The PDK used here is ASAP7 with modified .lib files: the timing, capacitance and power values were changed, while the .lef, .gds and wire RC files are unchanged. All results below are for the modified .lib, and differ from what the original PDK gives.

<file path="config.mk">
export PLATFORM = asap7
export DESIGN_NAME = snes_joypad_port_flat
export DESIGN_NICKNAME = d
export VERILOG_FILES = /design/src/rtl/snes_joypad_port_if.sv /design/src/rtl/snes_joypad_port.sv /design/src/flat_wrapper.sv
export SDC_FILE = /design/constraint.sdc
export NUM_CORES = 1
export LEC_CHECK = 0
export CORE_ASPECT_RATIO = 1.4
export CORE_MARGIN = 1.2
export CORE_UTILIZATION = 50
export CORNER = WC
export CTS_CLUSTER_SIZE = 8
export DETAILED_ROUTE_END_ITERATION = 10
export DONT_BUFFER_PORTS = 1
export GPL_TIMING_DRIVEN = 0
export PLACE_DENSITY = 0.68
export RECOVER_POWER = 25
export SLEW_MARGIN = 20
export SYNTH_ARGS = -nofsm -noshare
export SYNTH_HDL_FRONTEND = slang
export SYNTH_SLANG_ARGS = --single-unit
export TNS_END_PERCENT = 5
export WC_NLDM_LIB_FILES = /design/modified/asap7sc7p5t_AO_RVT_SS_nldm_211120.lib /design/modified/asap7sc7p5t_INVBUF_RVT_SS_nldm_220122.lib /design/modified/asap7sc7p5t_OA_RVT_SS_nldm_211120.lib /design/modified/asap7sc7p5t_SIMPLE_RVT_SS_nldm_211120.lib /design/modified/asap7sc7p5t_SEQ_RVT_SS_nldm_220123.lib
</file>
<file path="constraint.sdc">
# times in ps, capacitances in fF
create_clock -name clk -period 1120 [get_ports clk]
set_clock_uncertainty 5 [all_clocks]
set_input_delay 56 -clock clk [delete_from_list [all_inputs] [get_ports clk]]
set_output_delay 56 -clock clk [all_outputs]
set_load 5 [all_outputs]
</file>
<file path="src/rtl/snes_joypad_port_if.sv">
// Pad-side and console-side signals of one SNES controller port.
interface snes_joypad_port_if;
    logic [11:0] pad_btn;
    logic        pad_valid;
    logic [11:0] turbo_en;
    logic        vblank;
    logic        joy_strb;
    logic        joy_clk;
    logic [1:0]  joy_di;
    logic        pad_stale;

    // Port block side
    modport slave (
        input  pad_btn,
        input  pad_valid,
        input  turbo_en,
        input  vblank,
        input  joy_strb,
        input  joy_clk,
        output joy_di,
        output pad_stale
    );

    // Pad source / console side
    modport master (
        output pad_btn,
        output pad_valid,
        output turbo_en,
        output vblank,
        output joy_strb,
        output joy_clk,
        input  joy_di,
        input  pad_stale
    );
endinterface

</file>
<file path="src/rtl/snes_joypad_port.sv">
// SNES controller port: holds the latest pad state, applies turbo and a
// staleness timeout, and serialises a 16-bit word to the console latch/clock.
module snes_joypad_port #(
    parameter int unsigned TIMEOUT_CYCLES = 2147483,
    parameter int unsigned TURBO_HALF     = 3
) (
    input  logic               clk,
    input  logic               reset_n,
    snes_joypad_port_if.slave  pad
);

    localparam int unsigned TMO_W = $clog2(TIMEOUT_CYCLES + 1) > 0 ? $clog2(TIMEOUT_CYCLES + 1) : 1;
    localparam int unsigned TRB_W = TURBO_HALF > 1 ? $clog2(TURBO_HALF) : 1;
    localparam int unsigned BTN_W = 12;
    localparam int unsigned WORD_W = 16;
    localparam int unsigned CNT_W = 5;

    localparam logic [TMO_W-1:0] TMO_MAX  = TMO_W'(TIMEOUT_CYCLES);
    localparam logic [TRB_W-1:0] TRB_LAST = TRB_W'(TURBO_HALF - 1);
    localparam logic [CNT_W-1:0] CNT_FULL = CNT_W'(WORD_W);

    logic [BTN_W-1:0]  live;
    logic [TMO_W-1:0]  tmo_cnt;
    logic              stale_q;
    logic              vblank_q;
    logic [TRB_W-1:0]  turbo_cnt;
    logic              turbo_phase;
    logic              jclk_q;
    logic              jclk_rise_q;
    logic [WORD_W-1:0] shift_reg;
    logic [CNT_W-1:0]  bit_cnt;

    logic [BTN_W-1:0]  eff_c;
    logic [WORD_W-1:0] port_word_c;

    // Capture pad samples and age them; a stale pad reads as all released.
    always_ff @(posedge clk or negedge reset_n) begin
        if (!reset_n) begin
            live    <= '0;
            tmo_cnt <= TMO_MAX;
            stale_q <= 1'b1;
        end else if (pad.pad_valid) begin
            live    <= pad.pad_btn;
            tmo_cnt <= '0;
            stale_q <= (TMO_MAX == TMO_W'(0));
        end else if (tmo_cnt != TMO_MAX) begin
            tmo_cnt <= tmo_cnt + TMO_W'(1);
            stale_q <= ((tmo_cnt + TMO_W'(1)) == TMO_MAX);
        end
    end

    // Count frames on vblank rising edges and flip the turbo phase on wrap.
    always_ff @(posedge clk or negedge reset_n) begin
        if (!reset_n) begin
            vblank_q    <= 1'b0;
            turbo_cnt   <= '0;
            turbo_phase <= 1'b0;
        end else begin
            vblank_q <= pad.vblank;
            if (pad.vblank && !vblank_q) begin
                if (turbo_cnt == TRB_LAST) begin
                    turbo_cnt   <= '0;
                    turbo_phase <= ~turbo_phase;
                end else begin
                    turbo_cnt <= turbo_cnt + TRB_W'(1);
                end
            end
        end
    end

    // Effective buttons and the raw-level port word (ID nibble reads released).
    always_comb begin
        eff_c       = (stale_q ? '0 : live) & ~(pad.turbo_en & {BTN_W{turbo_phase}});
        port_word_c = {4'hF, ~eff_c};
    end

    // Latch on strobe, shift on a registered joy_clk rise; strobe always wins.
    always_ff @(posedge clk or negedge reset_n) begin
        if (!reset_n) begin
            jclk_q      <= 1'b0;
            jclk_rise_q <= 1'b0;
            shift_reg   <= '1;
            bit_cnt     <= CNT_FULL;
        end else begin
            jclk_q      <= pad.joy_clk;
            jclk_rise_q <= pad.joy_clk & ~jclk_q & ~pad.joy_strb;
            if (pad.joy_strb) begin
                shift_reg <= port_word_c;
                bit_cnt   <= '0;
            end else if (jclk_rise_q) begin
                shift_reg <= {1'b0, shift_reg[WORD_W-1:1]};
                if (bit_cnt != CNT_FULL) begin
                    bit_cnt <= bit_cnt + CNT_W'(1);
                end
            end
        end
    end

    assign pad.joy_di    = {1'b1, shift_reg[0]};
    assign pad.pad_stale = stale_q;

endmodule

</file>
<file path="src/flat_wrapper.sv">
// flat-port wrapper written by rule: the top's interface ports become plain ports
module snes_joypad_port_flat 
#(
    parameter int unsigned TIMEOUT_CYCLES = 2147483,
    parameter int unsigned TURBO_HALF     = 3
)
  (clk, reset_n, pad_pad_btn, pad_pad_valid, pad_turbo_en, pad_vblank, pad_joy_strb, pad_joy_clk, pad_joy_di, pad_pad_stale);
  snes_joypad_port_if pad_i ();
  input  logic clk;
  input  logic reset_n;
  input wire logic [$bits(pad_i.pad_btn)-1:0] pad_pad_btn;
  input wire logic [$bits(pad_i.pad_valid)-1:0] pad_pad_valid;
  input wire logic [$bits(pad_i.turbo_en)-1:0] pad_turbo_en;
  input wire logic [$bits(pad_i.vblank)-1:0] pad_vblank;
  input wire logic [$bits(pad_i.joy_strb)-1:0] pad_joy_strb;
  input wire logic [$bits(pad_i.joy_clk)-1:0] pad_joy_clk;
  output wire logic [$bits(pad_i.joy_di)-1:0] pad_joy_di;
  output wire logic [$bits(pad_i.pad_stale)-1:0] pad_pad_stale;
  assign pad_i.pad_btn = pad_pad_btn;
  assign pad_i.pad_valid = pad_pad_valid;
  assign pad_i.turbo_en = pad_turbo_en;
  assign pad_i.vblank = pad_vblank;
  assign pad_i.joy_strb = pad_joy_strb;
  assign pad_i.joy_clk = pad_joy_clk;
  assign pad_joy_di = pad_i.joy_di;
  assign pad_pad_stale = pad_i.pad_stale;
  snes_joypad_port #(.TIMEOUT_CYCLES(TIMEOUT_CYCLES), .TURBO_HALF(TURBO_HALF)) u_core (.clk(clk), .reset_n(reset_n), .pad(pad_i));
endmodule
</file>
<file path="asap7_excerpts/config.mk">
# From asap7/config.mk (excerpt)
# The design's config.mk overrides what is set with ?=.
export DONT_USE_CELLS          = *x1p*_ASAP7* *xp*_ASAP7*
export DONT_USE_CELLS          += SDF* ICG*
export IO_PLACER_H             ?= M4
export IO_PLACER_V             ?= M5
export PLACE_DENSITY ?= 0.60
export MIN_ROUTING_LAYER       ?= M2
export MIN_CLK_ROUTING_LAYER   ?= M4
export MAX_ROUTING_LAYER       ?= M7
</file>
<file path="asap7_excerpts/tech.lef">
# From asap7/lef/asap7_tech_1x_201209.lef (excerpt)
LAYER M1
  TYPE ROUTING ;
  DIRECTION VERTICAL ;
  PITCH 0.036 ;
  WIDTH 0.018 ;
END M1
LAYER M2
  TYPE ROUTING ;
  DIRECTION HORIZONTAL ;
  WIDTH 0.018 ;
  PITCH 0.045 0.036 ;
END M2
LAYER M3
  TYPE ROUTING ;
  DIRECTION VERTICAL ;
  PITCH 0.036 ;
  WIDTH 0.018 ;
END M3
LAYER M4
  TYPE ROUTING ;
  DIRECTION HORIZONTAL ;
  PITCH 0.048 ;
  WIDTH 0.024 ;
END M4
LAYER M5
  TYPE ROUTING ;
  DIRECTION VERTICAL ;
  PITCH 0.048 ;
  WIDTH 0.024 ;
END M5
LAYER M6
  TYPE ROUTING ;
  DIRECTION HORIZONTAL ;
  PITCH 0.064 ;
  WIDTH 0.032 ;
END M6
LAYER M7
  TYPE ROUTING ;
  DIRECTION VERTICAL ;
  PITCH 0.064 ;
  WIDTH 0.032 ;
  TYPE ROUTING ;
  DIRECTION VERTICAL ;
END M7
# From asap7/lef/asap7sc7p5t_28_R_1x_220121a.lef (excerpt)
SITE asap7sc7p5t
  CLASS CORE ;
  SIZE 0.054 BY 0.270 ;
END asap7sc7p5t
</file>
<file path="asap7_excerpts/setRC.tcl">
# From asap7/setRC.tcl (excerpt)
# kohm/um and fF/um, for estimates until the routed wires are extracted.
set_layer_rc -layer M2 -resistance 4.62311E-02 -capacitance 1.84542E-01
set_layer_rc -layer M3 -resistance 3.63251E-02 -capacitance 1.53955E-01
set_layer_rc -layer M4 -resistance 2.03083E-02 -capacitance 1.89434E-01
set_layer_rc -layer M5 -resistance 1.93005E-02 -capacitance 1.71593E-01
set_layer_rc -layer M6 -resistance 1.18619E-02 -capacitance 1.76146E-01
set_layer_rc -layer M7 -resistance 1.25311E-02 -capacitance 1.47030E-01
set_wire_rc -signal -resistance 3.23151E-02 -capacitance 1.73323E-01
set_wire_rc -clock -resistance 5.13971E-02 -capacitance 1.44549E-01
</file>
<file path="asap7_excerpts/modified/cells.lib">
/* modified .lib: these are not the original PDK's values */
/* An excerpt, not the whole library; the values are the modified ones that the flow read. It holds,
   for a selection of cell families, the type with the most total area after synthesis of the first
   run. It also covers part of the worst setup path after synthesis of the first run. Delay tables
   are given for some arcs of that path, cut to the rows and columns near its slews and loads. Of an
   arc's conditions, only those that set its delay on the path are kept. The other tables are
   samples, cut to their first index points. Units and nominal conditions, the same in each file,
   are given once. Everything else is left out. */
/* /design/modified/asap7sc7p5t_AO_RVT_SS_nldm_211120.lib (modified) */
library (asap7sc7p5t_AO_RVT_SS_nldm_211120) {
  delay_model : table_lookup;
  capacitive_load_unit (1,ff);
  leakage_power_unit : "1pW";
  time_unit : "1ps";
  voltage_unit : "1V";
  nom_voltage : 0.63;
  lu_table_template (delay_template_7x7_x1) {
    variable_1 : input_net_transition;
    variable_2 : total_output_net_capacitance;
  }
  power_lut_template (power_template_7x7_x1) {
    variable_1 : input_transition_time;
    variable_2 : total_output_net_capacitance;
  }
  cell (AO21x1_ASAP7_75t_R) {
    area : 0.08748;
    leakage_power () {
      value : 1643.44;
    }
    pin (Y) {
      direction : output;
      function : "(A1 * A2) + (B)";
      internal_power () {
        related_pin : "B";
        when : "(!A1 * !A2)";
        rise_power (power_template_7x7_x1) {
          index_1 ("5, 10, 20");
          index_2 ("0.72, 1.44");
          values ( \
            "0.0586229, 0.060546", \
            "0.0569247, 0.0589223", \
            "0.0538026, 0.05557" \
          );
        }
      }
    }
    pin (A1) {
      direction : input;
      capacitance : 0.355009;
      rise_capacitance : 0.355009;
      fall_capacitance : 0.349871;
    }
    pin (A2) {
      direction : input;
      capacitance : 0.364494;
      rise_capacitance : 0.36433;
      fall_capacitance : 0.364494;
    }
    pin (B) {
      direction : input;
      capacitance : 0.365107;
      rise_capacitance : 0.362485;
      fall_capacitance : 0.365107;
    }
  }
  cell (AO32x1_ASAP7_75t_R) {
    area : 0.11664;
    pin (Y) {
      direction : output;
      function : "(A1 * A2 * A3) + (B1 * B2)";
      timing () {
        related_pin : "A2";
        timing_sense : positive_unate;
        timing_type : combinational;
        when : "(A1 * A3 * B1 * !B2)";
        cell_rise (delay_template_7x7_x1) {
          index_1 ("10, 20, 40");
          index_2 ("0.72, 1.44, 2.88");
          values ( \
            "41.1759, 48.3211, 60.76", \
            "44.2542, 51.3911, 63.8294", \
            "50.2127, 57.3781, 69.8252" \
          );
        }
      }
    }
    pin (A1) {
      direction : input;
      capacitance : 0.322215;
      rise_capacitance : 0.320233;
      fall_capacitance : 0.322215;
    }
    pin (A2) {
      direction : input;
      capacitance : 0.264169;
      rise_capacitance : 0.264169;
      fall_capacitance : 0.262319;
    }
    pin (A3) {
      direction : input;
      capacitance : 0.297496;
      rise_capacitance : 0.297496;
      fall_capacitance : 0.29486;
    }
    pin (B1) {
      direction : input;
      capacitance : 0.28662;
      rise_capacitance : 0.28662;
      fall_capacitance : 0.286458;
    }
    pin (B2) {
      direction : input;
      capacitance : 0.257435;
      rise_capacitance : 0.257435;
      fall_capacitance : 0.254544;
    }
  }
}
/* /design/modified/asap7sc7p5t_INVBUF_RVT_SS_nldm_220122.lib (modified) */
library (asap7sc7p5t_INVBUF_RVT_SS_nldm_211120) {
  lu_table_template (delay_template_7x7_x1) {
    variable_1 : input_net_transition;
    variable_2 : total_output_net_capacitance;
  }
  power_lut_template (power_template_7x7_x1) {
    variable_1 : input_transition_time;
    variable_2 : total_output_net_capacitance;
  }
  cell (BUFx2_ASAP7_75t_R) {
    area : 0.0729;
    leakage_power () {
      value : 2357.38;
    }
    pin (Y) {
      direction : output;
      function : "A";
      internal_power () {
        related_pin : "A";
        rise_power (power_template_7x7_x1) {
          index_1 ("5, 10");
          index_2 ("1.44, 2.88");
          values ( \
            "0.120502, 0.12599", \
            "0.118836, 0.124141" \
          );
        }
      }
    }
    pin (A) {
      direction : input;
      capacitance : 0.511565;
      rise_capacitance : 0.511565;
      fall_capacitance : 0.511439;
    }
  }
  cell (BUFx6f_ASAP7_75t_R) {
    area : 0.1458;
    pin (Y) {
      direction : output;
      function : "A";
      timing () {
        related_pin : "A";
        timing_sense : positive_unate;
        timing_type : combinational;
        cell_rise (delay_template_7x7_x1) {
          index_1 ("10, 20, 40");
          index_2 ("2.88, 5.76");
          values ( \
            "38.8132, 45.4777", \
            "45.1362, 51.6344", \
            "56.5352, 62.9921" \
          );
        }
      }
    }
    pin (A) {
      direction : input;
      capacitance : 1.13043;
      rise_capacitance : 1.13043;
      fall_capacitance : 1.1292;
    }
  }
  cell (INVx1_ASAP7_75t_R) {
    area : 0.04374;
    leakage_power () {
      value : 523.297;
    }
    pin (Y) {
      direction : output;
      function : "!A";
      timing () {
        related_pin : "A";
        timing_sense : negative_unate;
        timing_type : combinational;
        cell_rise (delay_template_7x7_x1) {
          index_1 ("5, 10");
          index_2 ("0.72, 1.44");
          values ( \
            "17.1893, 25.2983", \
            "20.2505, 28.4154" \
          );
        }
      }
    }
    pin (A) {
      direction : input;
      capacitance : 0.584554;
      rise_capacitance : 0.584554;
      fall_capacitance : 0.583893;
    }
  }
}
/* /design/modified/asap7sc7p5t_OA_RVT_SS_nldm_211120.lib (modified) */
library (asap7sc7p5t_OA_RVT_SS_nldm_211120) {
  lu_table_template (delay_template_7x7_x1) {
    variable_1 : input_net_transition;
    variable_2 : total_output_net_capacitance;
  }
  cell (OA211x2_ASAP7_75t_R) {
    area : 0.11664;
    leakage_power () {
      value : 1885.56;
    }
    pin (Y) {
      direction : output;
      function : "(A1 * B * C) + (A2 * B * C)";
      timing () {
        related_pin : "A1";
        timing_sense : positive_unate;
        timing_type : combinational;
        cell_rise (delay_template_7x7_x1) {
          index_1 ("5, 10, 20");
          index_2 ("1.44, 2.88");
          values ( \
            "36.6989, 43.0276", \
            "38.0448, 44.358", \
            "40.9172, 47.2489" \
          );
        }
      }
    }
    pin (A1) {
      direction : input;
      capacitance : 0.434417;
      rise_capacitance : 0.432052;
      fall_capacitance : 0.434417;
    }
    pin (A2) {
      direction : input;
      capacitance : 0.462147;
      rise_capacitance : 0.462147;
      fall_capacitance : 0.461715;
    }
    pin (B) {
      direction : input;
      capacitance : 0.350344;
      rise_capacitance : 0.350344;
      fall_capacitance : 0.345538;
    }
    pin (C) {
      direction : input;
      capacitance : 0.36015;
      rise_capacitance : 0.36015;
      fall_capacitance : 0.353538;
    }
  }
}
/* /design/modified/asap7sc7p5t_SIMPLE_RVT_SS_nldm_211120.lib (modified) */
library (asap7sc7p5t_SIMPLE_RVT_SS_nldm_211120) {
  lu_table_template (delay_template_7x7_x1) {
    variable_1 : input_net_transition;
    variable_2 : total_output_net_capacitance;
  }
  cell (AND2x2_ASAP7_75t_R) {
    area : 0.08748;
    leakage_power () {
      value : 2868.24;
    }
    pin (Y) {
      direction : output;
      function : "(A * B)";
    }
    pin (A) {
      direction : input;
      capacitance : 0.438546;
      rise_capacitance : 0.438546;
      fall_capacitance : 0.428411;
    }
    pin (B) {
      direction : input;
      capacitance : 0.48058;
      rise_capacitance : 0.48009;
      fall_capacitance : 0.48058;
    }
  }
  cell (AND5x1_ASAP7_75t_R) {
    area : 0.11664;
    pin (Y) {
      direction : output;
      function : "(A * B * C * D * E)";
      timing () {
        related_pin : "A";
        timing_sense : positive_unate;
        timing_type : combinational;
        cell_rise (delay_template_7x7_x1) {
          index_1 ("10, 20, 40, 80");
          index_2 ("5.76, 11.52, 23.04");
          values ( \
            "145.815, 210.45, 336.814", \
            "149.562, 214.207, 340.606", \
            "158.978, 223.61, 350.011", \
            "176.219, 240.865, 367.33" \
          );
        }
      }
    }
    pin (A) {
      direction : input;
      capacitance : 0.471404;
      rise_capacitance : 0.469691;
      fall_capacitance : 0.471404;
    }
    pin (B) {
      direction : input;
      capacitance : 0.424424;
      rise_capacitance : 0.424424;
      fall_capacitance : 0.415154;
    }
    pin (C) {
      direction : input;
      capacitance : 0.423127;
      rise_capacitance : 0.423127;
      fall_capacitance : 0.412203;
    }
    pin (D) {
      direction : input;
      capacitance : 0.422845;
      rise_capacitance : 0.422845;
      fall_capacitance : 0.412528;
    }
    pin (E) {
      direction : input;
      capacitance : 0.460104;
      rise_capacitance : 0.460104;
      fall_capacitance : 0.44754;
    }
  }
  cell (NAND2x1_ASAP7_75t_R) {
    area : 0.08748;
    leakage_power () {
      value : 1050.5;
    }
    pin (Y) {
      direction : output;
      function : "(!A) + (!B)";
      timing () {
        related_pin : "A";
        timing_sense : negative_unate;
        timing_type : combinational;
        cell_rise (delay_template_7x7_x1) {
          index_1 ("5, 10, 20");
          index_2 ("0.72, 1.44, 2.88");
          values ( \
            "22.6443, 29.8245, 43.8824", \
            "25.1316, 32.3734, 46.4896", \
            "30.4833, 37.6812, 51.7978" \
          );
        }
      }
    }
    pin (A) {
      direction : input;
      capacitance : 0.693674;
      rise_capacitance : 0.693674;
      fall_capacitance : 0.669315;
    }
    pin (B) {
      direction : input;
      capacitance : 0.693333;
      rise_capacitance : 0.693264;
      fall_capacitance : 0.693333;
    }
  }
  cell (NOR2x1_ASAP7_75t_R) {
    area : 0.08748;
    leakage_power () {
      value : 1393.11;
    }
    pin (Y) {
      direction : output;
      function : "(!A * !B)";
      timing () {
        related_pin : "A";
        timing_sense : negative_unate;
        timing_type : combinational;
        cell_rise (delay_template_7x7_x1) {
          index_1 ("5, 10");
          index_2 ("0.72, 1.44");
          values ( \
            "14.2236, 18.9667", \
            "15.8883, 20.6666" \
          );
        }
      }
    }
    pin (A) {
      direction : input;
      capacitance : 0.676948;
      rise_capacitance : 0.657426;
      fall_capacitance : 0.676948;
    }
    pin (B) {
      direction : input;
      capacitance : 0.688071;
      rise_capacitance : 0.688071;
      fall_capacitance : 0.68683;
    }
  }
  cell (OR3x1_ASAP7_75t_R) {
    area : 0.08748;
    leakage_power () {
      value : 1009.46;
    }
    pin (Y) {
      direction : output;
      function : "(A) + (B) + (C)";
    }
    pin (A) {
      direction : input;
      capacitance : 0.384425;
      rise_capacitance : 0.384425;
      fall_capacitance : 0.383907;
    }
    pin (B) {
      direction : input;
      capacitance : 0.357632;
      rise_capacitance : 0.353016;
      fall_capacitance : 0.357632;
    }
    pin (C) {
      direction : input;
      capacitance : 0.357997;
      rise_capacitance : 0.351743;
      fall_capacitance : 0.357997;
    }
  }
  cell (OR5x1_ASAP7_75t_R) {
    area : 0.11664;
    pin (Y) {
      direction : output;
      function : "(A) + (B) + (C) + (D) + (E)";
      timing () {
        related_pin : "A";
        timing_sense : positive_unate;
        timing_type : combinational;
        cell_fall (delay_template_7x7_x1) {
          index_1 ("40, 80, 160");
          index_2 ("0.72, 1.44");
          values ( \
            "79.3018, 87.9211", \
            "91.1887, 99.8348", \
            "108.395, 117.133" \
          );
        }
      }
    }
    pin (A) {
      direction : input;
      capacitance : 0.338141;
      rise_capacitance : 0.338141;
      fall_capacitance : 0.336683;
    }
    pin (B) {
      direction : input;
      capacitance : 0.304317;
      rise_capacitance : 0.299952;
      fall_capacitance : 0.304317;
    }
    pin (C) {
      direction : input;
      capacitance : 0.303236;
      rise_capacitance : 0.297553;
      fall_capacitance : 0.303236;
    }
    pin (D) {
      direction : input;
      capacitance : 0.304132;
      rise_capacitance : 0.297438;
      fall_capacitance : 0.304132;
    }
    pin (E) {
      direction : input;
      capacitance : 0.330169;
      rise_capacitance : 0.322783;
      fall_capacitance : 0.330169;
    }
  }
  cell (TIEHIx1_ASAP7_75t_R) {
    area : 0.04374;
    leakage_power () {
      value : 0.902816;
    }
    pin (H) {
      direction : output;
      function : "1";
    }
  }
  cell (XNOR2x2_ASAP7_75t_R) {
    area : 0.16038;
    leakage_power () {
      value : 3083.16;
    }
    pin (Y) {
      direction : output;
      function : "(A * B) + (!A * !B)";
      timing () {
        related_pin : "B";
        timing_sense : negative_unate;
        timing_type : combinational;
        when : "!A";
        cell_rise (delay_template_7x7_x1) {
          index_1 ("20, 40");
          index_2 ("1.44, 2.88");
          values ( \
            "76.2529, 84.7768", \
            "85.4206, 93.9591" \
          );
        }
      }
    }
    pin (A) {
      direction : input;
      capacitance : 0.703709;
      rise_capacitance : 0.703074;
      fall_capacitance : 0.703709;
    }
    pin (B) {
      direction : input;
      capacitance : 0.669857;
      rise_capacitance : 0.669857;
      fall_capacitance : 0.603445;
    }
  }
}
/* /design/modified/asap7sc7p5t_SEQ_RVT_SS_nldm_220123.lib (modified) */
library (asap7sc7p5t_SEQ_RVT_SS_nldm_220123) {
  lu_table_template (delay_template_7x7) {
    variable_1 : input_net_transition;
    variable_2 : total_output_net_capacitance;
  }
  power_lut_template (passive_power_template_7x1) {
    variable_1 : input_transition_time;
  }
  cell (DFFASRHQNx1_ASAP7_75t_R) {
    area : 0.37908;
    leakage_power () {
      value : 2722.99;
    }
    pin (QN) {
      direction : output;
      function : "IQN";
      timing () {
        related_pin : "CLK";
        timing_sense : non_unate;
        timing_type : rising_edge;
        cell_fall (delay_template_7x7) {
          index_1 ("5, 10");
          index_2 ("2.88, 5.76, 11.52");
          values ( \
            "139.218, 166.755, 210.527", \
            "141.705, 169.223, 213.044" \
          );
        }
      }
    }
    pin (CLK) {
      direction : input;
      capacitance : 0.338506;
      rise_capacitance : 0.338506;
      fall_capacitance : 0.338049;
      internal_power () {
        when : "(!D * !RESETN * !SETN * !QN)";
        rise_power (passive_power_template_7x1) {
          index_1 ("5, 10");
          values ( \
            "0.246231, 0.244407" \
          );
        }
      }
    }
    pin (D) {
      direction : input;
      capacitance : 0.411693;
      rise_capacitance : 0.411693;
      fall_capacitance : 0.406921;
    }
    pin (RESETN) {
      direction : input;
      capacitance : 0.54914;
      rise_capacitance : 0.54914;
      fall_capacitance : 0.546831;
    }
    pin (SETN) {
      direction : input;
      capacitance : 0.8006;
      rise_capacitance : 0.8006;
      fall_capacitance : 0.800202;
    }
    ff (IQN,IQNN) {
      clear : "!SETN";
      clocked_on : "CLK";
      next_state : "!D";
      preset : "!RESETN";
    }
  }
}
</file>
The following results are with the modified .lib, not the original.
# Word level (Yosys, flattened, before mapping)
# Index checks and enable logic that the tools add are counted.
# classes
n_addsub	2
n_eq_ne	3
mux	8
bitwise	9
reduce_logical	5
# op_table
op	count
two-way mux 22 bit	2
two-way mux 16 bit	2
AND 12 bit	2
inverter 12 bit	2
adder 22 x 1 -> 22 bit, second input constant	1
== test 22 bit, second input constant	1
!= test 22 bit, second input constant	1
two-way mux 12 bit	1
nonzero test 2 bit	2
inverter 1 bit	3
adder 2 x 1 -> 2 bit, second input constant	1
AND 1 bit	2
== test 2 bit, second input constant	1
two-way mux 1 bit	2
two-way mux 2 bit	1
AND reduction 2 bit	1
logical AND 1 bit	1
logical NOT 1 bit	1
# totals
ff_bits	57
out_inout_bits	3

# Logic depth before layout (Yosys ltp)
# Gate-level depths: netlist of the first run.
# logic_depth
depth_word	5
depth_mapped	9

# Worst setup path after synthesis of the first run
# No wires, ideal clock.
# synth_path
kind	register to register
startpoint	register u_core.tmo_cnt[0]
endpoint	register u_core.stale_q, in the netlist u_core.pad.pad_stale
arrival_time_ps	772.8
setup_slack_ps	296.0
stages_incl_launch_ff	9
path_buffers	2
synth_period_minus_slack_ps	824.0
path_cell_list	DFFASRHQNx1 -> OR5x1 -> BUFx3 -> OR5x1 -> XNOR2x2 -> AND5x1 -> AND5x1 -> AO32x1 -> BUFx6f
# synth_between
elab_chain_len	4
# synth_rtl
element	line	text
start, declared	snes_joypad_port.sv:23	logic [TMO_W-1:0] tmo_cnt;
start signal, assigned	snes_joypad_port.sv:47	tmo_cnt <= tmo_cnt + TMO_W'(1);
adder 22 x 1 -> 22 bit	snes_joypad_port.sv:48	stale_q <= ((tmo_cnt + TMO_W'(1)) == TMO_MAX);
== test 22 bit	snes_joypad_port.sv:48	
two-way mux 1 bit	snes_joypad_port.sv:46	end else if (tmo_cnt != TMO_MAX) begin
two-way mux 1 bit	snes_joypad_port.sv:42	end else if (pad.pad_valid) begin
end signal, assigned	snes_joypad_port.sv:45	stale_q <= (TMO_MAX == TMO_W'(0));
end signal, assigned	snes_joypad_port.sv:48	
end, declared	snes_joypad_port.sv:24	logic stale_q;
# Several ways; a longest one is shown, not always the timed one. The select of a mux whose other input is x is not followed.
# A chain may end at the register's enable or synchronous reset.

# Worst setup path after layout of the first run
# Same ends and word-level chain as after synthesis.

# Cells and area after synthesis of the first run, for the excerpt's cell types
# synth_cells_by_type
cell	count	total_area_um2
DFFASRHQNx1	57	21.608
BUFx2	39	2.843
AO21x1	32	2.799
AND2x2	23	2.012
NAND2x1	21	1.837
OR3x1	18	1.575
NOR2x1	17	1.487
OA211x2	12	1.400
XNOR2x2	7	1.123
INVx1	22	0.962
AND5x1	5	0.583
OR5x1	3	0.350
BUFx6f	2	0.292
AO32x1	1	0.117
TIEHIx1	1	0.044
other types (15)	53	6.124
all cells	313	45.154

# Worst setup path after synthesis of the first run, arc by arc
# No wires, ideal clock.
# synth_launch
kind	register to register
launch_clk_at_ps	0.0
# synth_arcs
cell	arc	edge_in_out	in_slew_ps	output_load_fF	arc_delay_ps	out_arrival_ps
DFFASRHQNx1	CLK->QN	rise->fall	0.0	3.64	144.0	144.0
OR5x1	A->Y	fall->fall	90.1	0.59	91.8	235.8
BUFx3	A->Y	fall->fall	31.4	3.29	66.1	302.0
OR5x1	E->Y	fall->fall	32.7	0.60	90.9	392.9
XNOR2x2	B->Y	fall->rise	31.4	1.27	80.5	473.3
AND5x1	A->Y	rise->rise	31.9	0.42	95.3	568.6
AND5x1	C->Y	rise->rise	36.6	0.26	102.7	671.4
AO32x1	A2->Y	rise->rise	34.2	1.13	52.6	723.9
BUFx6f	A->Y	rise->rise	36.2	0.41	48.8	772.8
# synth_path_end
arrival_time_ps	772.8
t_required_ps	1068.8
setup_slack_ps	296.0

The following results are with the modified .lib, not the original.
==> impl_metrics.py, run 1 <==
metrics = {
    "status": {
        "status": "finished, violations left",
        "violations": "max-slew violations",
    },
    "floorplan": {
        "die_h_um": 13.6,
        "coreArea_sq_um": 87.9,
        "start_util": 0.514,
        "num_rows": 41,
        "die_w_um": 10.4,
        "die_area_sq_um": 142,
        "num_io_pins": 33,
    },
    "critical_path": {
        "r2r_end": "u_core.pad.pad_stale",
        "critPathCaptureType": "flip-flop",
        "required_ps": 1245,
        "worstPathCellList": "OR5x1, BUFx3, OR5x1, XNOR2x2, AND5x1, AND5x1, AO32x1, BUFx6f",
        "r2r_start": "u_core.tmo_cnt[0]",
        "worstPathArrival_ps": 993,
        "cp-endpoint": "u_core.pad.pad_stale",
        "crit_type": "flip-flop to flip-flop",
        "critical_path.max_stage_delay_ps": 175,
        "crit_slowest_cell": "DFFASRHQNx1",
        "rr_worst_depth": 8,
        "critPathMaxFanout": 8,
        "crit_path_start": "u_core.tmo_cnt[0]",
        "reg2reg_slack_ps": 252,
        "start_kind": "flip-flop",
    },
    "layout": {
        "antenna_cells": 0,
        "final_nets": 453,
        "area_delta_synth_final_pct": 21.3,
        "final_layout_size_suffix_gt1_frac": 0.364,
        "largest_register_ffs": 22,
    },
    "routing": {
        "drc": 0,
        "wl_m4_um": 58,
        "via_count": 3111,
        "antenna_left": 0,
        "wl_m3_um": 463,
        "drtIter0Drc": 68,
        "wl_per_cell_um": 1.65,
        "totalWireLength_um": 841,
        "drt_pre_antenna_iters": 3,
        "wl_m2_um": 273,
        "vias_per_cell": 6.10,
    },
    "synth": {
        "synth_top_area_frac": 0.479,
        "ys_types": 30,
        "yosysSeqAreaShare": 0.479,
        "ys_ff_latch": 57,
        "ys_top_cells_by_area": "DFFASRHQNx1, BUFx2, AO21x1",
        "yosys_warnings": 1,
        "ys_async_sr_fraction": 1.00,
        "synth_largest_area_cell": "DFFASRHQNx1",
        "syn_area_sq_um": 45.2,
        "synthCells": 313,
        "syn_avg_cell_area_sq_um": 0.144,
        "synthFlopType": "DFFASRHQNx1",
    },
    "job": {
        "max_cap_violations": 0,
    },
    "cts": {
        "clk_path_buf_depth": 2,
        "htree_levels": 3,
        "clk_pin_slew_ps": 49,
        "post-cts-setup-buffers": 0,
        "clk_latency_ps": 164,
        "cts_buffers": 9,
        "root_buffer": "BUFx4",
        "cts_tree": "built",
        "cts.sinks": 57,
    },
    "global_route": {
        "grt_max_degree": 58,
        "grt_pass1_wl_um": 1390,
        "first_global_vias": 3041,
        "gr-usage-all-layers": 0.0767,
        "grt-ovfl-total": 0,
    },
    "sta": {
        "fmax_ghz": 1.15,
        "min_period_ps": 868,
        "setup_violations": 0,
        "hold_viol": 0,
        "finalMaxSlewViolations": 58,
        "fin_tns_setup_ps": 0,
        "tightest_slew_ps": 621,
        "fin_crit_sh": 0.775,
        "slew_headroom": -0.940,
        "rsz0062_at_grt": "no",
        "finalWorstSetupSlack_ps": 252,
    },
    "pwr": {
        "clkPwrFrac": 0.313,
        "pwr-share-seq": 0.473,
        "ir_drop_mv": 0.920,
        "p_sw_uw": 26.8,
        "p_int_uw": 72.9,
        "powerDensity_nw_per_um2": 1830,
        "combPwrFrac": 0.214,
        "p_leak_uw": 0.512,
        "p_sw_frac": 0.267,
    },
    "placement": {
        "dpl.hpwl_um": 576,
        "dp_slack_ps": 258,
        "io_buffers": 0,
        "gp_congestion": 0.552,
    },
    "worst_hold_path": {
        "worst_hold_path_type": "input port to flip-flop",
    },
}
==> cell usage in the layout (no fill, tap or decap) <==
cell         instances
OR4x1                8
BUFx4               10
OAI21x1              5
OR5x1                3
OR3x1               18
INVx1               22
OA211x2             12
TIEHIx1             58
INVx2                1
INVx3                2
AO32x1               1
BUFx10               1
NAND2x1             21
OAI22x1              1
AND4x1               4
NOR2x1              17
AND5x2               1
AND5x1               5
AOI21x1              2
BUFx6f               2
OR2x2                8
DFFASRHQNx1         57
OA21x2               1
NOR3x1               6
AOI221x1             1
BUFx4f               2
BUFx3                2
XNOR2x2              7
AO21x1              32
BUFx2               81
XOR2x1               1
AND3x1              10
AND2x2              23
XOR2x2               3
==> worst min path at each step <==
stage	cells after the start	from	endpoint	slack (ps)
CTS	3	pad_vblank	u_core.vblank_q	0.3
global placement	0	reset_n	u_core.shift_reg[4]	0.1
global route	3	pad_joy_strb	u_core.shift_reg[8]	0.4
detailed placement	0	reset_n	u_core.shift_reg[4]	-0.07
floorplan	0	reset_n	u_core.pad.pad_stale	-6
finish	3	pad_joy_strb	u_core.shift_reg[3]	9
==> power groups by stage <==
stage               Sequential, uW  Combinational, uW  Clock, uW
floorplan                     48.3               16.0          0
global placement              48.5               17.9          0
detailed placement            48.6               18.0          0
CTS                           47.3               21.6       32.3
global route                  47.6               22.9       33.9
finish                        47.3               21.5       31.4
==> Yosys cell counts (2+ instances only) <==
cell         count
NOR3x1           6
XOR2x2           3
OR5x1            3
NOR2x1          17
OR3x1           18
AND4x1           4
OAI21x1          5
AO21x1          32
AND3x1          10
DFFASRHQNx1     57
AND2x2          23
OR4x1            8
XNOR2x2          7
AOI21x1          2
OR2x2            8
INVx1           22
NAND2x1         21
BUFx2           39
AND5x1           5
BUFx6f           2
OA211x2         12
==> timing repair <==
action,4_1_cts,5_1_grt
endpoints found under the setup margin,0,0
hold buffers,41,1
endpoints found under the hold margin,92,1
==> routing by layer <==
layer,vias to the layer above,share of wire,track usage
M5,0,0.054,0.0337
M3,144,0.55,0.170
M4,38,0.069,0.0236
M2,1735,0.32,0.147
M6,0,0,0
M7,-,0,0
M1,1194,-,-
==> critical path, delay by kind of cell (launching register included) <==
family                 cells  cell delay, ps
XOR/XNOR                   1              81
flip-flops                 1             175
AND/OR/NAND/NOR            4             397
AO/OA/AOI/OAI              1              55
buffers and inverters      2             121
==> cells by family after synthesis <==
kind of cell | after synthesis | share of synthesized area
AO/OA/AOI/OAI | 55 | 0.124
XOR/XNOR | 11 | 0.0394
buffers and inverters | 65 | 0.0940
flip-flops | 57 | 0.479
other | 1 | 0.000969
AND/OR/NAND/NOR | 124 | 0.263
==> layout make-up <==
class                   instances  area (sq um)
well taps                      82          2.39
clock buffers                  14          1.52
flip-flops and latches         57          21.6
tie cells                      58          2.54
clock inverters                 2         0.146
multi-input cells             190          19.3
fillers                       507          33.1
plain buffers                  42          3.22
inverters                      23          1.02
repair buffers                 42          3.09
==> through the flow <==
step           std cells   util  power, uW  hold WS, ps  instance area (sq um)
6_report             510  0.624        100         9.40                   54.8
5_1_grt              510  0.624        104        0.374                   54.8
4_1_cts              509  0.625        101        0.282                   54.9
3_5_place_dp         452  0.569       66.6      -0.0711                   50.0
3_3_place_gp         452  0.569       66.3        0.101                   50.0
2_1_floorplan        370      -       64.3        -6.41                   47.6
(Power assumes the default switching activity.)
==> run 2, diff against run 1 <==
==> constraint.sdc (replaced) <==
# times in ps, capacitances in fF
create_clock -name clk -period 870 [get_ports clk]
set_clock_uncertainty 5 [all_clocks]
set_input_delay 43.5 -clock clk [delete_from_list [all_inputs] [get_ports clk]]
set_output_delay 43.5 -clock clk [all_outputs]
set_load 5 [all_outputs]
The following results are with the modified .lib, not the original.
==> run 2 against run 1 <==
  * The run still ends with max-slew violations unresolved
  * Sequential cell count stayed put
  * Global-route usage is 0.060 points higher
  * Routed wire length is 0.12% higher
  * Worst hold slack better by 0.22 ps
  * Sequential power is 29% higher
  * Critical path type unchanged
  * Largest power group unchanged
  * Highest routed layer unchanged
==> impl_metrics.py, run 2 (synthesized netlist as in run 1, its figures left out) <==
metrics = {
    "layout": {
        "antenna_cells": 0,
        "area_delta_synth_final_pct": 23.1,
        "largest_register_ffs": 22,
        "final_cell_mix": "BUFx2, TIEHIx1, DFFASRHQNx1",
        "final_layout_size_suffix_gt1_frac": 0.380,
        "stdcell_area_sq_um": 55.6,
        "final_nets": 464,
        "layout_commonest_cell": "BUFx2",
        "n_fill_cell": 501,
    },
    "sta": {
        "fmax_ghz": 1.17,
        "finalMaxSlewViolations": 58,
        "hold_viol": 0,
        "slew_headroom": -0.978,
        "setup_violations": 0,
        "min_period_ps": 853,
        "tightest_slew_ps": 633,
        "rsz0062_at_grt": "no",
        "fin_tns_setup_ps": 0,
        "fin_crit_sh": 0.980,
    },
    "status": {
        "status": "finished, violations left",
        "violations": "max-slew violations",
    },
    "critical_path": {
        "critPathMaxFanout": 8,
        "critPathTopFamily": "simple AND/OR/NAND/NOR gates",
        "reg2reg_slack_ps": 17,
        "cp_num_buf_inv": 2,
        "r2r_start": "u_core.tmo_cnt[1]",
        "critical_path.max_stage_delay_ps": 161,
        "crit_path_start": "u_core.tmo_cnt[1]",
        "r2r_end": "u_core.pad.pad_stale",
        "critPathCaptureType": "flip-flop",
        "worstPathCellList": "OR5x1, BUFx3, OR5x1, XNOR2x2, AND5x1, AND5x1, AO32x1, BUFx6f",
        "crit_slowest_cell": "DFFASRHQNx1",
        "rr_worst_depth": 8,
        "worstPathArrival_ps": 977,
        "required_ps": 995,
        "start_kind": "flip-flop",
        "crit_type": "flip-flop to flip-flop",
    },
    "floorplan": {
        "die_area_sq_um": 142,
        "die_h_um": 13.6,
        "die_w_um": 10.4,
        "num_io_pins": 33,
        "start_util": 0.514,
        "coreArea_sq_um": 87.9,
        "num_rows": 41,
    },
    "routing": {
        "via_count": 3135,
        "drc": 0,
        "wl_per_cell_um": 1.62,
        "antenna_left": 0,
        "vias_per_cell": 6.02,
        "wl_m2_um": 275,
        "wl_m3_um": 463,
        "totalWireLength_um": 842,
        "wl_m4_um": 57,
        "drt_pre_antenna_iters": 3,
        "drtIter0Drc": 81,
    },
    "pwr": {
        "ir_drop_mv": 1.19,
        "p_leak_uw": 0.525,
        "powerDensity_nw_per_um2": 2330,
    },
    "cts": {
        "cts_buffers": 9,
        "root_buffer": "BUFx4",
        "clk_path_buf_depth": 2,
        "cts.sinks": 57,
        "htree_levels": 3,
        "clk_latency_ps": 163,
        "clk_pin_slew_ps": 47,
        "cts_tree": "built",
    },
    "placement": {
        "io_buffers": 0,
        "dpl.hpwl_um": 576,
        "gp_congestion": 0.552,
        "dpl_cell_area_sq_um": 50.0,
    },
    "worst_hold_path": {
        "whs_path_depth": 4,
        "holdPathEnd": "u_core.live[8]",
        "worst_hold_path_type": "input port to flip-flop",
        "holdCritStartpoint": "pad_pad_btn[8]",
    },
    "job": {
        "max_cap_violations": 0,
    },
    "global_route": {
        "first_global_vias": 3072,
        "grt_pass1_wl_um": 1400,
        "grt_max_degree": 58,
        "gr-usage-all-layers": 0.0773,
        "grt-ovfl-total": 0,
    },
}
## run 2: changes by cell type in the layout (fill, tap and decap cells not counted), sizes merged
cell and delta:
BUF +11
## run 2: tightest hold or removal path: stages
cell and delay (ps):
BUFx2 40, AO21x1 36, BUFx2 47, BUFx2 50
## run 2: metal layers
layer | GRT usage | vias up | part of all wire
M7 | 0 | - | 0
M6 | 0 | 0 | 0
M5 | 0.0337 | 0 | 0.055
M4 | 0.0236 | 43 | 0.068
M3 | 0.173 | 146 | 0.55
M2 | 0.147 | 1730 | 0.33
M1 | - | 1216 | -
## run 2: power breakdown
part           internal [uW]  leakage (uW)  switching [uW]
logic                   14.9         0.406            13.0
registers               58.1        0.0864            2.71
clock network           21.4        0.0331            19.0
## run 2: metrics by stage
step	cells	worst slack (ps)	power, uW	utilization	hold slack (ps)
5_1_grt	521	3.42	135	0.633	0.400
4_1_cts	514	1.95	130	0.629	0.127
6_report	521	17.3	130	0.633	9.61
2_1_floorplan	370	46.0	82.6	-	-18.9
3_3_place_gp	452	11.5	85.3	0.569	-12.4
3_5_place_dp	452	7.90	85.6	0.569	-12.6
## run 2: area by class of cell
type | count | area, sq um | share of cell area
Buffer | 42 | 3.22 | 0.0580
Clock buffer | 14 | 1.52 | 0.0273
Clock inverter | 2 | 0.146 | 0.00262
Inverter | 23 | 1.02 | 0.0184
Multi-Input combinational cell | 190 | 19.3 | 0.346
Sequential cell | 57 | 21.6 | 0.389
Tap cell | 82 | 2.39 | 0.0430
Tie cell | 58 | 2.54 | 0.0456
Timing Repair Buffer | 53 | 3.89 | 0.0700
## run 2: repair_timing
| item | in CTS | in global routing |
|---|---|---|
| hold buffers | 46 | 6 |
| endpoints found under the setup margin | 0 | 1 |
| setup buffers | 0 | 1 |
| endpoints found under the hold margin | 102 | 6 |
## run 2: how the worst max path moves through the flow
stage	end	depth (start not counted)
final	u_core.pad.pad_stale	8
after global routing	u_core.pad.pad_stale	8
after CTS	u_core.pad.pad_stale	8
after detailed placement	u_core.pad.pad_stale	8
after global placement	u_core.pad.pad_stale	8
after floorplan	u_core.pad.pad_stale	8
==> run 3, diff against run 2 <==
--- a/config.mk
+++ b/config.mk
@@ -5,15 +5,14 @@
 export SDC_FILE = /design/constraint.sdc
 export NUM_CORES = 1
 export LEC_CHECK = 0
-export CORE_ASPECT_RATIO = 1.4
+export CORE_ASPECT_RATIO = 0.8
 export CORE_MARGIN = 1.2
-export CORE_UTILIZATION = 50
+export CORE_UTILIZATION = 40
 export CORNER = WC
 export CTS_CLUSTER_SIZE = 8
 export DETAILED_ROUTE_END_ITERATION = 10
 export DONT_BUFFER_PORTS = 1
 export GPL_TIMING_DRIVEN = 0
-export PLACE_DENSITY = 0.68
 export RECOVER_POWER = 25
 export SLEW_MARGIN = 20
 export SYNTH_ARGS = -nofsm -noshare
The following results are with the modified .lib, not the original.
==> run 3 against run 2 <==
  * Sequential cell count is the same
  * The flow still finishes with violations (max-slew violations)
  * Cell count shrank 4.0%
  * Worst setup slack gained 5.3 ps
  * Core utilization shrank 13 points
  * Clock power shrank 16%
  * Sequential power is essentially flat
==> impl_metrics.py, run 3 (synthesized netlist as in run 1, its figures left out) <==
metrics = {
    "sta": {
        "fin_tns_setup_ps": 0,
        "tightest_slew_ps": 626,
        "hold_viol": 0,
        "slew_headroom": -0.957,
        "fmax_ghz": 1.18,
        "min_period_ps": 847,
        "setup_violations": 0,
        "whs_ps": 10.0,
        "rsz0062_at_grt": "no",
        "fin_crit_sh": 0.974,
        "finalMaxSlewViolations": 58,
    },
    "placement": {
        "io_buffers": 0,
        "dpl.hpwl_um": 591,
        "gp_congestion": 0.543,
    },
    "floorplan": {
        "die_h_um": 11.9,
        "die_area_sq_um": 170,
        "coreArea_sq_um": 109,
        "num_rows": 34,
        "start_util": 0.416,
        "num_io_pins": 33,
        "die_w_um": 14.3,
    },
    "global_route": {
        "grt-ovfl-total": 0,
        "gr-usage-all-layers": 0.0634,
        "first_global_vias": 2964,
        "grt_pass1_wl_um": 1380,
        "grt_max_degree": 58,
    },
    "pwr": {
        "powerDensity_nw_per_um2": 2250,
        "p_leak_uw": 0.512,
        "ir_drop_mv": 0.631,
    },
    "critical_path": {
        "critPathMaxFanout": 8,
        "crit_type": "flip-flop to flip-flop",
        "worstPathArrival_ps": 968,
        "start_kind": "flip-flop",
        "critPathCaptureType": "flip-flop",
        "required_ps": 991,
        "reg2reg_slack_ps": 23,
    },
    "status": {
        "violations": "max-slew violations",
        "status": "finished, violations left",
    },
    "layout": {
        "final_nets": 459,
        "final_layout_size_suffix_gt1_frac": 0.370,
        "area_delta_synth_final_pct": 20.6,
        "layout_commonest_cell": "BUFx2",
        "n_fill_cell": 590,
        "multi_input_area_sq_um": 19.3,
        "final_cell_mix": "BUFx2, TIEHIx1, DFFASRHQNx1",
        "ff_latch_area_sq_um": 21.6,
        "antenna_cells": 0,
        "largest_register_ffs": 22,
    },
    "cts": {
        "cts_buffers": 9,
        "clk_latency_ps": 161,
        "cts_tree": "built",
        "htree_levels": 3,
        "clk_pin_slew_ps": 46,
        "clk_path_buf_depth": 2,
        "root_buffer": "BUFx4",
        "cts.sinks": 57,
    },
    "routing": {
        "totalWireLength_um": 851,
        "via_count": 3125,
        "wl_per_cell_um": 1.70,
        "antenna_left": 0,
        "drc": 0,
        "vias_per_cell": 6.25,
        "drtIter0Drc": 48,
        "drt_pre_antenna_iters": 4,
    },
    "worst_hold_path": {
        "worst_hold_path_type": "input port to flip-flop",
    },
    "job": {
        "max_cap_violations": 0,
    },
}
==> run 3: cell count changes in the layout (fill, tap and decap cells not counted), sizes merged <==
| cell | previous run | this run |
|---|---|---|
| BUF | 109 | 104 |
| INV | 25 | 23 |
==> run 3: report_power, final <==
group	leakage (uW)	switching (uW)	internal, uW
Combinational	0.400	12.6	14.5
Clock	0.0256	17.0	17.2
Sequential	0.0864	2.68	58.1
Total	0.512	32.3	89.7
==> run 3: final timing paths <==
| check | cells after the start | start | end |
|---|---|---|---|
| min in group asynchronous | 4 | reset_n | u_core.tmo_cnt[2] |
| worst max-delay path | 8 | u_core.tmo_cnt[3] | u_core.pad.pad_stale |
| worst min-delay path | 4 | pad_pad_btn[4] | u_core.live[4] |
| max in group asynchronous | 4 | reset_n | u_core.tmo_cnt[7] |
| worst max register to register | 8 | u_core.tmo_cnt[3] | u_core.pad.pad_stale |
| worst min register to register | 1 | u_core.shift_reg[15] | u_core.shift_reg[15] |
==> run 3: metrics by stage <==
step / instance area (sq um) / util / cells / setup slack (ps) / total power (uW)
final: 54.5 / 0.502 / 500 / 22.6 / 123
after CTS: 54.1 / 0.499 / 493 / 0.226 / 123
after detailed placement: 49.6 / 0.457 / 438 / 8.78 / 85.3
after global placement: 49.6 / 0.457 / 438 / 8.11 / 85.1
after floorplan: 47.6 / - / 370 / 46.0 / 82.6
after global routing: 54.5 / 0.502 / 500 / 0.000555 / 127
==> run 3: routing by layer <==
metal	global-route usage	vias up	wire [um]
M7	0	-	0
M6	0	0	0
M5	0.0221	0	36
M4	0.0217	31	67
M3	0.121	148	392
M2	0.146	1743	355
M1	-	1203	-
==> run 3: what timing repair did <==
action                     CTS  global route
setup endpoints to repair    0             1
setup buffers                0             5
hold endpoints to repair   102             5
hold buffers                41             2
==> run 3: layout make-up <==
| cell class | count | share of cell area |
|---|---|---|
| flip-flops and latches | 57 | 0.397 |
| multi-input cells | 190 | 0.354 |
| repair buffers | 48 | 0.0648 |
| plain buffers | 42 | 0.0592 |
| tie cells | 58 | 0.0466 |
| well taps | 68 | 0.0364 |
| clock buffers | 14 | 0.0241 |
| inverters | 23 | 0.0187 |
==> run 3: worst max-delay path, stage by stage, from the launching register on <==
cell and delay (ps):
DFFASRHQNx1 149, OR5x1 97, BUFx3 69, OR5x1 93
XNOR2x2 84, AND5x1 102, AND5x1 107, AO32x1 56
BUFx6f 51
